### src/rtl/rotary_paddle_if.sv
// Signal bundle between the rotary encoder conditioner and its neighbours.
// The master side drives the raw encoder phases and the frame tick; the slave side is the conditioner.
interface rotary_paddle_if;
    logic       rota;
    logic       rotb;
    logic       frame_tick;
    logic [9:0] paddle_y;
    logic       step_up;
    logic       step_dn;
    logic       quad_err;

    modport master (
        output rota, rotb, frame_tick,
        input  paddle_y, step_up, step_dn, quad_err
    );

    modport slave (
        input  rota, rotb, frame_tick,
        output paddle_y, step_up, step_dn, quad_err
    );
endinterface

### src/rtl/rotary_paddle.sv
// Rotary encoder conditioner: sync + debounce both phases, decode full detents into
// up/down steps, keep a saturating paddle coordinate and publish it on frame_tick.
module rotary_paddle #(
    parameter int DEB_CYCLES = 50000,
    parameter int POS_MIN    = 0,
    parameter int POS_MAX    = 400,
    parameter int POS_INIT   = 200,
    parameter int STEP       = 8
) (
    input  logic             clk25,
    input  logic             reset,
    rotary_paddle_if.slave   bus
);
    localparam logic [16:0]       DEB_LAST = 17'(DEB_CYCLES - 1);
    localparam logic [10:0]       P_MIN    = 11'(POS_MIN);
    localparam logic [10:0]       P_MAX    = 11'(POS_MAX);
    localparam logic [10:0]       P_INIT   = 11'(POS_INIT);
    localparam logic [10:0]       P_STEP   = 11'(STEP);
    localparam logic signed [2:0] ACC_HI   = 3'sd3;
    localparam logic signed [2:0] ACC_LO   = -3'sd3;

    // Bit 1 is phase A, bit 0 is phase B, so the vector reads as {A,B}.
    logic [1:0] w_raw;
    logic [1:0] w_filt;

    assign w_raw = {bus.rota, bus.rotb};

    genvar gi;
    generate
        for (gi = 0; gi < 2; gi++) begin : g_deb
            logic        r_s1;
            logic        r_s2;
            logic        r_filt;
            logic [16:0] r_cnt;

            // A mismatch must persist DEB_CYCLES consecutive cycles; one matching cycle restarts the count.
            always_ff @(posedge clk25 or posedge reset) begin
                if (reset) begin
                    r_s1   <= 1'b0;
                    r_s2   <= 1'b0;
                    r_filt <= 1'b0;
                    r_cnt  <= '0;
                end else begin
                    r_s1 <= w_raw[gi];
                    r_s2 <= r_s1;
                    if (r_s2 == r_filt) begin
                        r_cnt <= '0;
                    end else if (r_cnt == DEB_LAST) begin
                        r_filt <= r_s2;
                        r_cnt  <= '0;
                    end else begin
                        r_cnt <= r_cnt + 17'd1;
                    end
                end
            end

            assign w_filt[gi] = r_filt;
        end
    endgenerate

    logic [1:0]        r_prev_q;
    logic [1:0]        w_idx;
    logic [1:0]        w_prev_idx;
    logic [1:0]        w_delta;
    logic              w_fwd;
    logic              w_rev;
    logic              w_ill;
    logic              w_up_hit;
    logic              w_dn_hit;
    logic signed [2:0] r_acc;
    logic [10:0]       r_pos;
    logic [10:0]       w_pos_sum;
    logic [10:0]       w_pos_up;
    logic [10:0]       w_pos_dn;
    logic [9:0]        r_paddle_y;
    logic              r_step_up;
    logic              r_step_dn;
    logic              r_quad_err;

    // Map the Gray sequence 00,10,11,01 onto 0..3 so a transition is just an index difference mod 4.
    assign w_idx      = {w_filt[0], w_filt[1] ^ w_filt[0]};
    assign w_prev_idx = {r_prev_q[0], r_prev_q[1] ^ r_prev_q[0]};
    assign w_delta    = w_idx - w_prev_idx;
    assign w_fwd      = (w_delta == 2'd1);
    assign w_rev      = (w_delta == 2'd3);
    assign w_ill      = (w_delta == 2'd2);
    assign w_up_hit   = w_fwd && (r_acc == ACC_HI);
    assign w_dn_hit   = w_rev && (r_acc == ACC_LO);

    assign w_pos_sum  = r_pos + P_STEP;
    assign w_pos_up   = (w_pos_sum > P_MAX) ? P_MAX : w_pos_sum;
    assign w_pos_dn   = (r_pos < P_MIN + P_STEP) ? P_MIN : (r_pos - P_STEP);

    always_ff @(posedge clk25 or posedge reset) begin
        if (reset) begin
            r_prev_q   <= 2'b00;
            r_acc      <= '0;
            r_pos      <= P_INIT;
            r_paddle_y <= P_INIT[9:0];
            r_step_up  <= 1'b0;
            r_step_dn  <= 1'b0;
            r_quad_err <= 1'b0;
        end else begin
            r_prev_q   <= w_filt;
            r_step_up  <= w_up_hit;
            r_step_dn  <= w_dn_hit;
            r_quad_err <= w_ill;

            if (w_up_hit || w_dn_hit) begin
                r_acc <= '0;
            end else if (w_fwd) begin
                r_acc <= r_acc + 3'sd1;
            end else if (w_rev) begin
                r_acc <= r_acc - 3'sd1;
            end

            if (w_up_hit) begin
                r_pos <= w_pos_up;
            end else if (w_dn_hit) begin
                r_pos <= w_pos_dn;
            end

            // Publishes the pre-update position when a step lands on the tick edge.
            if (bus.frame_tick) begin
                r_paddle_y <= r_pos[9:0];
            end
        end
    end

    assign bus.paddle_y = r_paddle_y;
    assign bus.step_up  = r_step_up;
    assign bus.step_dn  = r_step_dn;
    assign bus.quad_err = r_quad_err;
endmodule

### src/flat_wrapper.sv
// flat-port wrapper written by rule: the top's interface ports become plain ports
module rotary_paddle_flat 
#(
    parameter int DEB_CYCLES = 50000,
    parameter int POS_MIN    = 0,
    parameter int POS_MAX    = 400,
    parameter int POS_INIT   = 200,
    parameter int STEP       = 8
)
  (clk25, reset, bus_rota, bus_rotb, bus_frame_tick, bus_paddle_y, bus_step_up, bus_step_dn, bus_quad_err);
  rotary_paddle_if bus_i ();
  input  logic clk25;
  input  logic reset;
  input wire logic [$bits(bus_i.rota)-1:0] bus_rota;
  input wire logic [$bits(bus_i.rotb)-1:0] bus_rotb;
  input wire logic [$bits(bus_i.frame_tick)-1:0] bus_frame_tick;
  output wire logic [$bits(bus_i.paddle_y)-1:0] bus_paddle_y;
  output wire logic [$bits(bus_i.step_up)-1:0] bus_step_up;
  output wire logic [$bits(bus_i.step_dn)-1:0] bus_step_dn;
  output wire logic [$bits(bus_i.quad_err)-1:0] bus_quad_err;
  assign bus_i.rota = bus_rota;
  assign bus_i.rotb = bus_rotb;
  assign bus_i.frame_tick = bus_frame_tick;
  assign bus_paddle_y = bus_i.paddle_y;
  assign bus_step_up = bus_i.step_up;
  assign bus_step_dn = bus_i.step_dn;
  assign bus_quad_err = bus_i.quad_err;
  rotary_paddle #(.DEB_CYCLES(DEB_CYCLES), .POS_MIN(POS_MIN), .POS_MAX(POS_MAX), .POS_INIT(POS_INIT), .STEP(STEP)) u_core (.clk25(clk25), .reset(reset), .bus(bus_i));
endmodule
### config.mk
export PLATFORM = asap7
export DESIGN_NAME = rotary_paddle_flat
export DESIGN_NICKNAME = d
export VERILOG_FILES = /design/src/rtl/rotary_paddle_if.sv /design/src/rtl/rotary_paddle.sv /design/src/flat_wrapper.sv
export SDC_FILE = /design/constraint.sdc
export NUM_CORES = 1
export LEC_CHECK = 0
export BUFFER_PORTS_ARGS = -buffer_cell BUFx2_ASAP7_75t_R
export CORE_ASPECT_RATIO = 1.25
export CORE_MARGIN = 3
export CORE_UTILIZATION = 63
export CORNER = BC
export CTS_BUF_LIST = BUFx2_ASAP7_75t_R BUFx4_ASAP7_75t_R BUFx8_ASAP7_75t_R
export CTS_CLUSTER_DIAMETER = 20
export DETAILED_ROUTE_END_ITERATION = 6
export GPL_TIMING_DRIVEN = 0
export PLACE_DENSITY = 0.86
export RECOVER_POWER = 100
export SKIP_CTS_REPAIR_TIMING = 1
export SLEW_MARGIN = 40
export SYNTH_ARGS = -nofsm -noshare
export SYNTH_HDL_FRONTEND = slang
export SYNTH_SLANG_ARGS = --single-unit
export TNS_END_PERCENT = 20
### constraint.sdc
# times in ps, capacitances in fF
create_clock -name clk25 -period 280 [get_ports clk25]
set_clock_uncertainty 10 [all_clocks]
set_input_delay 0 -clock clk25 [delete_from_list [all_inputs] [get_ports clk25]]
set_output_delay 0 -clock clk25 [all_outputs]
set_load 1 [all_outputs]
==> flow_metrics.py, run 1 <==
metrics = {
    "floorplan": {
        "die_w_um": 13.73,
        "start_util": 0.6690,
        "die_area_um2": 215.1,
        "rows": 34,
        "die-height_um": 15.67,
        "io_pins": 18,
        "design.core.area_um2": 70.39,
    },
    "timing": {
        "finalCritPeriodShare": 0.9750,
        "clock.fmax_mhz": 3663,
        "maxSlewHeadroom": 0.7343,
        "maxSlewViolCount": 0,
        "setup_viol": 0,
        "setup_tns_ps": 0,
        "worst_pin_slew_ps": 85.02,
        "fin_crit_ps": 273.0,
        "hold_violations": 0,
        "rsz0062_at_grt": "false",
    },
    "worst_setup_path": {
        "worst_setup_path_start_kind": "flip-flop",
        "cp.required_ps": 302,
        "critical_path_peak_fanout": 7,
        "crit_start": "u_core.g_deb[0].r_cnt[0]",
        "r2r-start": "u_core.g_deb[0].r_cnt[0]",
        "crit_arrival_ps": 295,
        "criticalPathCategory": "flip-flop to flip-flop",
        "worstSetupEndpointType": "flip-flop",
    },
    "place": {
        "io_buffers": 13,
        "gp_congestion": 0.5684,
        "hpwl_um": 559.1,
    },
    "run_status": {
        "outcome": "finished, final reports clean",
    },
    "synthesis": {
        "netlist_top_cells_area": "DFFASRHQNx1 (51%), NAND2x1 (5.4%), AND3x1 (5.2%)",
        "synth.most_common_cell": "DFFASRHQNx1",
        "syn_inst": 311,
        "yosysSeqAreaShare": 0.5071,
        "synth-seq-cells": 63,
        "yosysTopAreaCell": "DFFASRHQNx1",
        "synth_area_um2": 47.09,
        "synth_cell_types": 35,
        "ys_async_sr_fraction": 1.000,
        "synth_commonest_cells": "DFFASRHQNx1 (63), INVx1 (33), NAND2x1 (29), AND3x1 (28), AND2x2 (16)",
        "ys_warn_count": 1,
        "synth_top_area_frac": 0.5071,
        "synth_ff_type": "DFFASRHQNx1",
        "avgSynthCellArea_um2": 0.1514,
    },
    "clock_tree": {
        "clk_pin_slew_ps": 25,
        "clk_path_buf_depth": 2,
        "cts_root_buf": "BUFx2",
        "clk-insertion-delay-late_ps": 46,
        "cts_sinks": 63,
        "tritoncts": "done",
        "cts_buffers": 9,
        "htreeDepth": 3,
    },
    "drt": {
        "m2Wirelength_um": 266,
        "routed_wl_um": 771,
        "firstDrtPassIters": 4,
        "drt-initial-drc-count": 119,
        "antenna_left": 0,
        "remaining_drc_errors": 0,
        "dr_wl_m3_um": 428,
        "top_layer": "M5",
        "num_vias": 3060,
        "drt-wirelength-per-cell_um": 1.551,
        "vias_per_cell": 6.157,
        "wl_m4_um": 56,
    },
    "finish": {
        "drive_gt1_frac": 0.3287,
        "postLayoutCoreUtil": 0.7952,
        "area_growth_syn_to_layout_pct": 18.86,
        "fin_nets": 429,
        "antenna_cells": 0,
    },
    "global_route": {
        "groute.usage.overall": 0.04345,
        "grt_pass1_wl_um": 1264,
        "grt_pass1_vias": 2799,
        "grt_overflow": 0,
        "grt_max_degree": 25,
    },
    "hold_path": {
        "worstHoldStart": "bus_frame_tick",
        "min_path_type": "primary input to flip-flop",
    },
    "power_and_ir_drop": {
        "peakVddDrop_mv": 2.151,
        "power.density_mw_per_mm2": 8435,
        "leakage_nw": 27.01,
    },
    "job": {
        "max-cap-violations": 0,
    },
}
[layer usage]
| metal | track usage | vias to the layer above |
|---|---|---|
| M6 | 0 | 0 |
| M1 | - | 1205 |
| M3 | 0.09573 | 148 |
| M7 | 0 | - |
| M4 | 0.01229 | 28 |
| M2 | 0.08596 | 1679 |
| M5 | 0.01559 | 0 |
[power by group]
| group | switching (mW) | leakage, nW | internal [mW] |
|---|---|---|---|
| registers | 0.00586 | 6.48 | 0.205 |
| clock network | 0.128 | 0.957 | 0.0840 |
| logic | 0.0282 | 19.6 | 0.0203 |
[per-stage QoR]
| stage | total power [mW] | setup WS [ps] | std cells | hold slack, ps | cell area [µm²] |
|---|---|---|---|---|---|
| global route | 0.4886 | 3.479 | 497 | 6.401 | 55.97 |
| finish | 0.4721 | 7.012 | 497 | 8.032 | 55.97 |
| floorplan | 0.2509 | 27.40 | 375 | -19.97 | 49.89 |
| CTS | 0.4697 | 8.639 | 474 | -60.12 | 54.81 |
| detailed placement | 0.2621 | 15.74 | 458 | -8.734 | 53.42 |
| global placement | 0.2582 | 17.79 | 456 | -8.890 | 52.82 |
[worst paths after layout]
| check | cells past startpoint | slack, ps | to |
|---|---|---|---|
| worst max-delay path | 5 | 7 | u_core.g_deb[0].r_cnt[15] |
| worst min register to register | 1 | 18 | u_core.g_deb[0].r_s2 |
| worst max register to register | 5 | 7 | u_core.g_deb[0].r_cnt[15] |
| worst min-delay path | 7 | 8 | u_core.bus.paddle_y[4] |
| max in group asynchronous | 7 | 190 | u_core.bus.paddle_y[7] |
| min in group asynchronous | 7 | 17 | u_core.g_deb[1].r_cnt[1] |
[critical path, stage by stage, from the launching register on]
cell and delay (ps):
DFFASRHQNx1 61, OR5x1 49, OR5x1 53, OR4x1 41, XOR2x2 29, AND2x2 14
[registers in the layout, indices dropped and copies added (netlist names)]
register and cells:
u_core.g_deb.r_filt 2, u_core.r_prev_q 2, u_core.bus.paddle_y 7, u_core.r_pos 8, u_core.bus.step_up 1, u_core.bus.quad_err 1, u_core.g_deb.r_cnt 34, u_core.g_deb.r_s1 2
u_core.r_acc 3, u_core.bus.step_dn 1, u_core.g_deb.r_s2 2
[cell usage in the layout, fill, tap and decap left out, drive strengths merged, types with 11 or more instances in the layout]
| cell type | n |
|---|---|
| NAND2 | 29 |
| OR3 | 16 |
| BUF | 64 |
| DFFASRHQN | 63 |
| OA21 | 11 |
| OR4 | 11 |
| INV | 39 |
| XOR2 | 14 |
| AND3 | 30 |
| AND2 | 17 |
| TIEHI | 63 |
| OR2 | 11 |
[logic make-up (layout without fill, tap and decap cells)]
group                     Yosys count  in the layout  synth area share
and+or+nand+nor                   134            134            0.2656
buffers and inverters              49            103           0.05728
xor gates and xnor gates           20             20           0.06811
other                               2             66          0.001858
DFF                                63             63            0.5071
AOI/OAI and AO/OA                  43             43            0.1000
[final cells by class]
cell class	count	area, µm²
Sequential cell	63	23.88
Multi-Input combinational cell	197	20.41
Fill cell	353	14.42
Tie cell	66	2.887
Timing Repair Buffer	38	2.770
Tap cell	68	1.983
Inverter	34	1.487
Buffer	15	1.166
Clock buffer	11	1.006
Clock inverter	5	0.3791
No activity file was read; power rests on OpenSTA's default activity.
==> run 2, diff against run 1 <==
--- a/config.mk
+++ b/config.mk
@@ -5,6 +5,7 @@
 export SDC_FILE = /design/constraint.sdc
 export NUM_CORES = 1
 export LEC_CHECK = 0
+export ABC_AREA = 1
 export BUFFER_PORTS_ARGS = -buffer_cell BUFx2_ASAP7_75t_R
 export CORE_ASPECT_RATIO = 1.25
 export CORE_MARGIN = 3
@@ -14,7 +15,7 @@
 export CTS_CLUSTER_DIAMETER = 20
 export DETAILED_ROUTE_END_ITERATION = 6
 export GPL_TIMING_DRIVEN = 0
-export PLACE_DENSITY = 0.86
+export PLACE_DENSITY = 0.85
 export RECOVER_POWER = 100
 export SKIP_CTS_REPAIR_TIMING = 1
 export SLEW_MARGIN = 40
==> run 2 against run 1 <==
Effect of this change: via count is 11% higher; count of clock-buffer cells in the layout is 1 higher; wire length rose by 12%; fmax rose by 7.5%; synthesized cell count is 22% higher; clock power decreased by 9.4%; largest cell class is now multi-input gates; largest power group is now sequential cells; highest routed layer unchanged.
==> flow_metrics.py, run 2 <==
metrics = {
    "run_status": {
        "outcome": "finished, final reports clean",
    },
    "global_route": {
        "grt_pass1_vias": 3101,
        "m2_usage": 0.08971,
        "groute.usage.overall": 0.04479,
        "grt_pass1_wl_um": 1402,
        "use_m4": 0.01391,
        "top_usage_layer": "M3",
        "grt_use_m3": 0.09757,
        "grt_max_degree": 24,
        "grt_overflow": 0,
    },
    "hold_path": {
        "min_path_type": "primary input to flip-flop",
    },
    "timing": {
        "rsz0062_at_grt": "false",
        "maxSlewHeadroom": 0.7318,
        "clock.fmax_mhz": 3939,
        "worst_pin_slew_ps": 85.81,
        "finalCritPeriodShare": 0.9068,
        "fin_crit_ps": 253.9,
        "hold_violations": 0,
        "setup_tns_ps": 0,
        "maxSlewViolCount": 0,
        "setup_viol": 0,
    },
    "finish": {
        "fin_nets": 494,
        "postLayoutCoreUtil": 0.7614,
        "drive_gt1_frac": 0.2186,
        "regMostFlops": "u_core.g_deb.r_cnt",
        "largest_register_ffs": 34,
        "antenna_cells": 0,
        "area_growth_syn_to_layout_pct": 15.98,
        "mostFrequentLayoutCells": "DFFASRHQNx1 (63), TIEHIx1 (63), INVx1 (58)",
    },
    "worst_setup_path": {
        "critical_path_peak_fanout": 9,
        "crit_slowest_cell": "DFFASRHQNx1",
        "max_stage_delay_ps": 62,
        "worst_setup_path_start_kind": "flip-flop",
        "criticalPathCategory": "flip-flop to flip-flop",
        "path_cells": "XOR2x2 -> OAI21x1 -> INVx1 -> NOR2x1 -> NAND2x1 -> NAND2x2 -> INVx3 -> NAND2x1 -> NAND2x2",
        "cp.required_ps": 302,
        "crit_arrival_ps": 276,
        "worstSetupEndpointType": "flip-flop",
    },
    "clock_tree": {
        "clk-insertion-delay-late_ps": 45,
        "cts_root_buf": "BUFx2",
        "cts_sinks": 63,
        "htreeDepth": 3,
        "tritoncts": "done",
        "clk_pin_slew_ps": 23,
        "cts_buffers": 9,
        "clk_path_buf_depth": 2,
    },
    "synthesis": {
        "yosys.area_share.adder": 0,
        "synth.most_common_cell": "DFFASRHQNx1",
        "synth_cell_types": 30,
        "synth-xor-area-share": 0.08099,
        "netlist_top_cells_area": "DFFASRHQNx1 (44%), NOR2x1 (8.8%), NAND2x1 (6.0%)",
        "synth_top_area_frac": 0.4437,
        "yosys.area_share.simple": 0.2895,
        "synth_comb_area_leader": "simple AND/OR/NAND/NOR gates",
        "synth_ff_type": "DFFASRHQNx1",
        "synth_commonest_cells": "DFFASRHQNx1 (63), INVx1 (57), NOR2x1 (54), NAND2x1 (37), AOI21x1 (21)",
        "syn_inst": 378,
        "synth-compound-area-share": 0.1246,
        "ys_async_sr_fraction": 1.000,
        "yosysTopAreaCell": "DFFASRHQNx1",
        "ys_warn_count": 1,
        "yosysSeqAreaShare": 0.4437,
        "synth_area_um2": 53.83,
        "avgSynthCellArea_um2": 0.1424,
        "synth-seq-cells": 63,
    },
    "power_and_ir_drop": {
        "leakage_nw": 29.51,
        "power.density_mw_per_mm2": 6866,
        "peakVddDrop_mv": 2.207,
    },
    "drt": {
        "antenna_left": 0,
        "drt-wirelength-per-cell_um": 1.525,
        "remaining_drc_errors": 0,
        "drt-initial-drc-count": 85,
        "routed_wl_um": 866,
        "firstDrtPassIters": 3,
        "num_vias": 3392,
        "vias_per_cell": 5.972,
    },
    "floorplan": {
        "die-height_um": 16.33,
        "rows": 37,
        "die_w_um": 14.27,
        "start_util": 0.6565,
        "die_area_um2": 233.0,
        "design.core.area_um2": 82.00,
        "io_pins": 18,
    },
    "job": {
        "max-cap-violations": 0,
    },
    "place": {
        "gp_congestion": 0.5466,
        "hpwl_um": 653.3,
        "io_buffers": 13,
    },
}
-- run 2: cell types whose count changed in the layout (fill, tap and decap cells not counted), sizes merged, moves of 11 or more --
cell   change
NAND2     +13
INV       +24
AND3      -11
NOR2      +48
OR3       -15
AOI21     +18
-- run 2: per-layer routing --
metal  share of wire  routed length, µm  vias up
M3              0.56                487      140
M6                 0                  0        0
M5             0.032                 28        0
M7                 0                  0        -
M4             0.061                 53       26
M1                 -                  -     1350
M2              0.34                298     1876
-- run 2: worst paths after layout --
kind,from,end,slack [ps],cells past startpoint
min in group asynchronous,reset,u_core.g_deb[0].r_s1,16,7
max in group asynchronous,reset,u_core.r_pos[3],148,8
hold reg to reg,u_core.g_deb[1].r_s1,u_core.g_deb[1].r_s2,23,1
setup / recovery,u_core.g_deb[1].r_filt,u_core.r_pos[5],26,9
setup reg to reg,u_core.g_deb[1].r_filt,u_core.r_pos[5],26,9
hold / removal,bus_frame_tick,u_core.bus.paddle_y[7],4,6
-- run 2: kinds of logic (layout without fill, tap and decap cells) --
family / after synthesis / count (layout)
buffers and inverters: 66 / 118
AO/OA/AOI/OAI: 62 / 62
AND/OR/NAND/NOR: 158 / 158
flip-flops: 63 / 63
XOR/XNOR: 27 / 27
other: 2 / 66
-- run 2: critical path, delay by kind of cell (launching register included) --
family / cells / cell delay (ps)
buf+inv: 2 / 24
flops: 1 / 62
xor+xnor: 1 / 36
simple gates: 5 / 91
compound gates: 1 / 13
-- run 2: cell type report --
| class | count | area (µm²) |
|---|---|---|
| fillers | 404 | 19.57 |
| tie cells | 66 | 2.887 |
| clock inverters | 4 | 0.2479 |
| clock buffers | 12 | 0.9769 |
| multi-input cells | 247 | 26.54 |
| repair buffers | 36 | 2.624 |
| well taps | 74 | 2.158 |
| flip-flops and latches | 63 | 23.88 |
| plain buffers | 7 | 0.5103 |
| inverters | 59 | 2.610 |
-- run 2: power by group --
part / internal (mW) / leakage, nW / switching [mW]
sequential: 0.194 / 6.38 / 0.00321
combinational: 0.0122 / 22.3 / 0.0266
clock: 0.0727 / 0.777 / 0.120
-- run 2: per-stage QoR --
step / cells / power (mW) / hold slack (ps) / instance area, µm² / worst slack (ps)
3_5_place_dp: 531 / 0.2389 / -8.806 / 60.33 / 35.75
6_report: 568 / 0.4287 / 3.613 / 62.43 / 26.11
2_1_floorplan: 442 / 0.2317 / -19.97 / 56.63 / 50.98
5_1_grt: 568 / 0.4448 / 1.059 / 62.43 / 16.17
4_1_cts: 547 / 0.4268 / -60.78 / 61.56 / 31.50
3_3_place_gp: 529 / 0.2350 / -8.880 / 59.73 / 38.32
==> run 3, diff against run 2 <==
--- a/config.mk
+++ b/config.mk
@@ -9,13 +9,13 @@
 export BUFFER_PORTS_ARGS = -buffer_cell BUFx2_ASAP7_75t_R
 export CORE_ASPECT_RATIO = 1.25
 export CORE_MARGIN = 3
-export CORE_UTILIZATION = 63
+export CORE_UTILIZATION = 60
 export CORNER = BC
 export CTS_BUF_LIST = BUFx2_ASAP7_75t_R BUFx4_ASAP7_75t_R BUFx8_ASAP7_75t_R
 export CTS_CLUSTER_DIAMETER = 20
 export DETAILED_ROUTE_END_ITERATION = 6
 export GPL_TIMING_DRIVEN = 0
-export PLACE_DENSITY = 0.85
+export PLACE_DENSITY = 0.82
 export RECOVER_POWER = 100
 export SKIP_CTS_REPAIR_TIMING = 1
 export SLEW_MARGIN = 40
==> run 3 against run 2 <==
Effect of this change: wire length fell by 2.5%; sequential power barely moved; clock power fell by 5%; sequential cell count did not move; hold slack improved by 2.1 ps; utilization fell by 4.0 points; combinational power barely moved; cell count rose by 0.18%; die area rose by 3.0%; first-iteration DRC count fell by 29%.
==> flow_metrics.py, run 3 (synthesized netlist as in run 2, its figures left out) <==
metrics = {
    "worst_setup_path": {
        "cp.required_ps": 302,
        "worst_setup_path_start_kind": "flip-flop",
        "reg2reg_slack_ps": 23,
        "crit_slowest_cell": "DFFASRHQNx1",
        "criticalPathCategory": "flip-flop to flip-flop",
        "crit_arrival_ps": 279,
        "critical_path_peak_fanout": 9,
        "max_stage_delay_ps": 62,
        "worstSetupEndpointType": "flip-flop",
        "path_cells": "XOR2x2 -> OAI21x1 -> INVx1 -> NOR2x1 -> NAND2x1 -> NAND2x2 -> INVx1 -> NAND2x1 -> NAND2x2",
    },
    "timing": {
        "rsz0062_at_grt": "false",
        "hold-worst-slack_ps": 5.711,
        "setup_viol": 0,
        "clock.fmax_mhz": 3893,
        "setup_tns_ps": 0,
        "maxSlewHeadroom": 0.7349,
        "hold_violations": 0,
        "finalCritPeriodShare": 0.9175,
        "fin_crit_ps": 256.9,
        "maxSlewViolCount": 0,
        "worst_pin_slew_ps": 84.82,
    },
    "finish": {
        "largest_register_ffs": 34,
        "seqCellArea_um2": 23.88,
        "fin_nets": 494,
        "antenna_cells": 0,
        "area_growth_syn_to_layout_pct": 15.85,
        "drive_gt1_frac": 0.2150,
        "mostFrequentLayoutCells": "DFFASRHQNx1 (63), TIEHIx1 (63), INVx1 (59)",
        "regMostFlops": "u_core.g_deb.r_cnt",
        "multiInputGateArea_um2": 26.54,
        "fillCellCount": 453,
    },
    "global_route": {
        "groute.usage.overall": 0.04324,
        "grt_max_degree": 27,
        "grt_use_m3": 0.09435,
        "use_m4": 0.01517,
        "m2_usage": 0.08676,
        "grt_pass1_wl_um": 1413,
        "grt_overflow": 0,
        "top_usage_layer": "M3",
        "grt_pass1_vias": 3204,
    },
    "drt": {
        "dr_wl_m3_um": 482,
        "drt-initial-drc-count": 60,
        "drt-wirelength-per-cell_um": 1.483,
        "num_vias": 3341,
        "wl_m4_um": 58,
        "vias_per_cell": 5.872,
        "firstDrtPassIters": 3,
        "antenna_left": 0,
        "m2Wirelength_um": 284,
        "routed_wl_um": 844,
        "remaining_drc_errors": 0,
    },
    "power_and_ir_drop": {
        "power.density_mw_per_mm2": 6704,
        "leakage_nw": 29.35,
        "peakVddDrop_mv": 2.699,
    },
    "floorplan": {
        "start_util": 0.6228,
        "die-height_um": 16.59,
        "design.core.area_um2": 86.43,
        "die_w_um": 14.47,
        "die_area_um2": 240.1,
        "rows": 38,
        "io_pins": 18,
    },
    "clock_tree": {
        "tritoncts": "done",
        "clk_pin_slew_ps": 23,
        "cts_sinks": 63,
        "clk_path_buf_depth": 2,
        "cts_root_buf": "BUFx2",
        "htreeDepth": 3,
        "cts_buffers": 9,
        "clk-insertion-delay-late_ps": 46,
    },
    "place": {
        "gp_congestion": 0.5412,
        "io_buffers": 13,
        "hpwl_um": 632.4,
    },
    "run_status": {
        "outcome": "finished, final reports clean",
    },
    "hold_path": {
        "min_path_type": "primary input to flip-flop",
    },
    "job": {
        "max-cap-violations": 0,
    },
}
[run 3: cell types whose count changed in the layout (fill, tap and decap cells not counted), sizes merged]
| cell | previous run | this run |
|---|---|---|
| BUF | 55 | 53 |
| INV | 63 | 64 |
[run 3: critical path, delay by kind of cell, from the launching register on]
family | cells | cell delay, ps
and+or+nand+nor | 5 | 91
DFF | 1 | 62
xor gates and xnor gates | 1 | 36
buffers and inverters | 2 | 30
AOI/OAI and AO/OA | 1 | 13
[run 3: layout make-up]
cell class / count / area share
tap: 76 / 0.03554
timing repair buffer: 36 / 0.04209
clock buffer: 10 / 0.01333
inverter: 59 / 0.04138
tie: 66 / 0.04629
sequential: 63 / 0.3830
multi-input combinational: 247 / 0.4255
clock inverter: 5 / 0.004676
buffer: 7 / 0.008183
[run 3: metal layers]
layer	vias up	part of all wire
M2	1852	0.34
M3	113	0.57
M7	-	0
M5	0	0.023
M6	0	0
M4	26	0.069
M1	1350	-
[run 3: where the power goes]
group | leakage, nW | internal, mW | switching (mW)
Clock | 0.707 | 0.0642 | 0.118
Sequential | 6.38 | 0.194 | 0.00317
Combinational | 22.3 | 0.0122 | 0.0264
Total | 29.3 | 0.271 | 0.147
[run 3: path summary, 6_finish.rpt]
kind	start	end	cells after the start
min in group asynchronous	reset	u_core.g_deb[1].r_cnt[8]	7
min	bus_frame_tick	u_core.bus.paddle_y[7]	6
max reg2reg	u_core.g_deb[1].r_filt	u_core.r_pos[5]	9
max in group asynchronous	reset	u_core.r_pos[3]	8
max	u_core.g_deb[1].r_filt	u_core.r_pos[5]	9
min reg2reg	u_core.g_deb[0].r_s1	u_core.g_deb[0].r_s2	1
[run 3: through the flow]
step | utilization | instance area, µm² | setup slack, ps | total power [mW] | cells
6_report | 0.7215 | 62.36 | 23.10 | 0.4180 | 569
4_1_cts | 0.7114 | 61.48 | 34.44 | 0.4175 | 548
3_5_place_dp | 0.6984 | 60.36 | 37.87 | 0.2388 | 533
2_1_floorplan | - | 56.63 | 50.98 | 0.2317 | 442
5_1_grt | 0.7215 | 62.36 | 14.04 | 0.4353 | 569
3_3_place_gp | 0.6918 | 59.79 | 39.60 | 0.2351 | 531
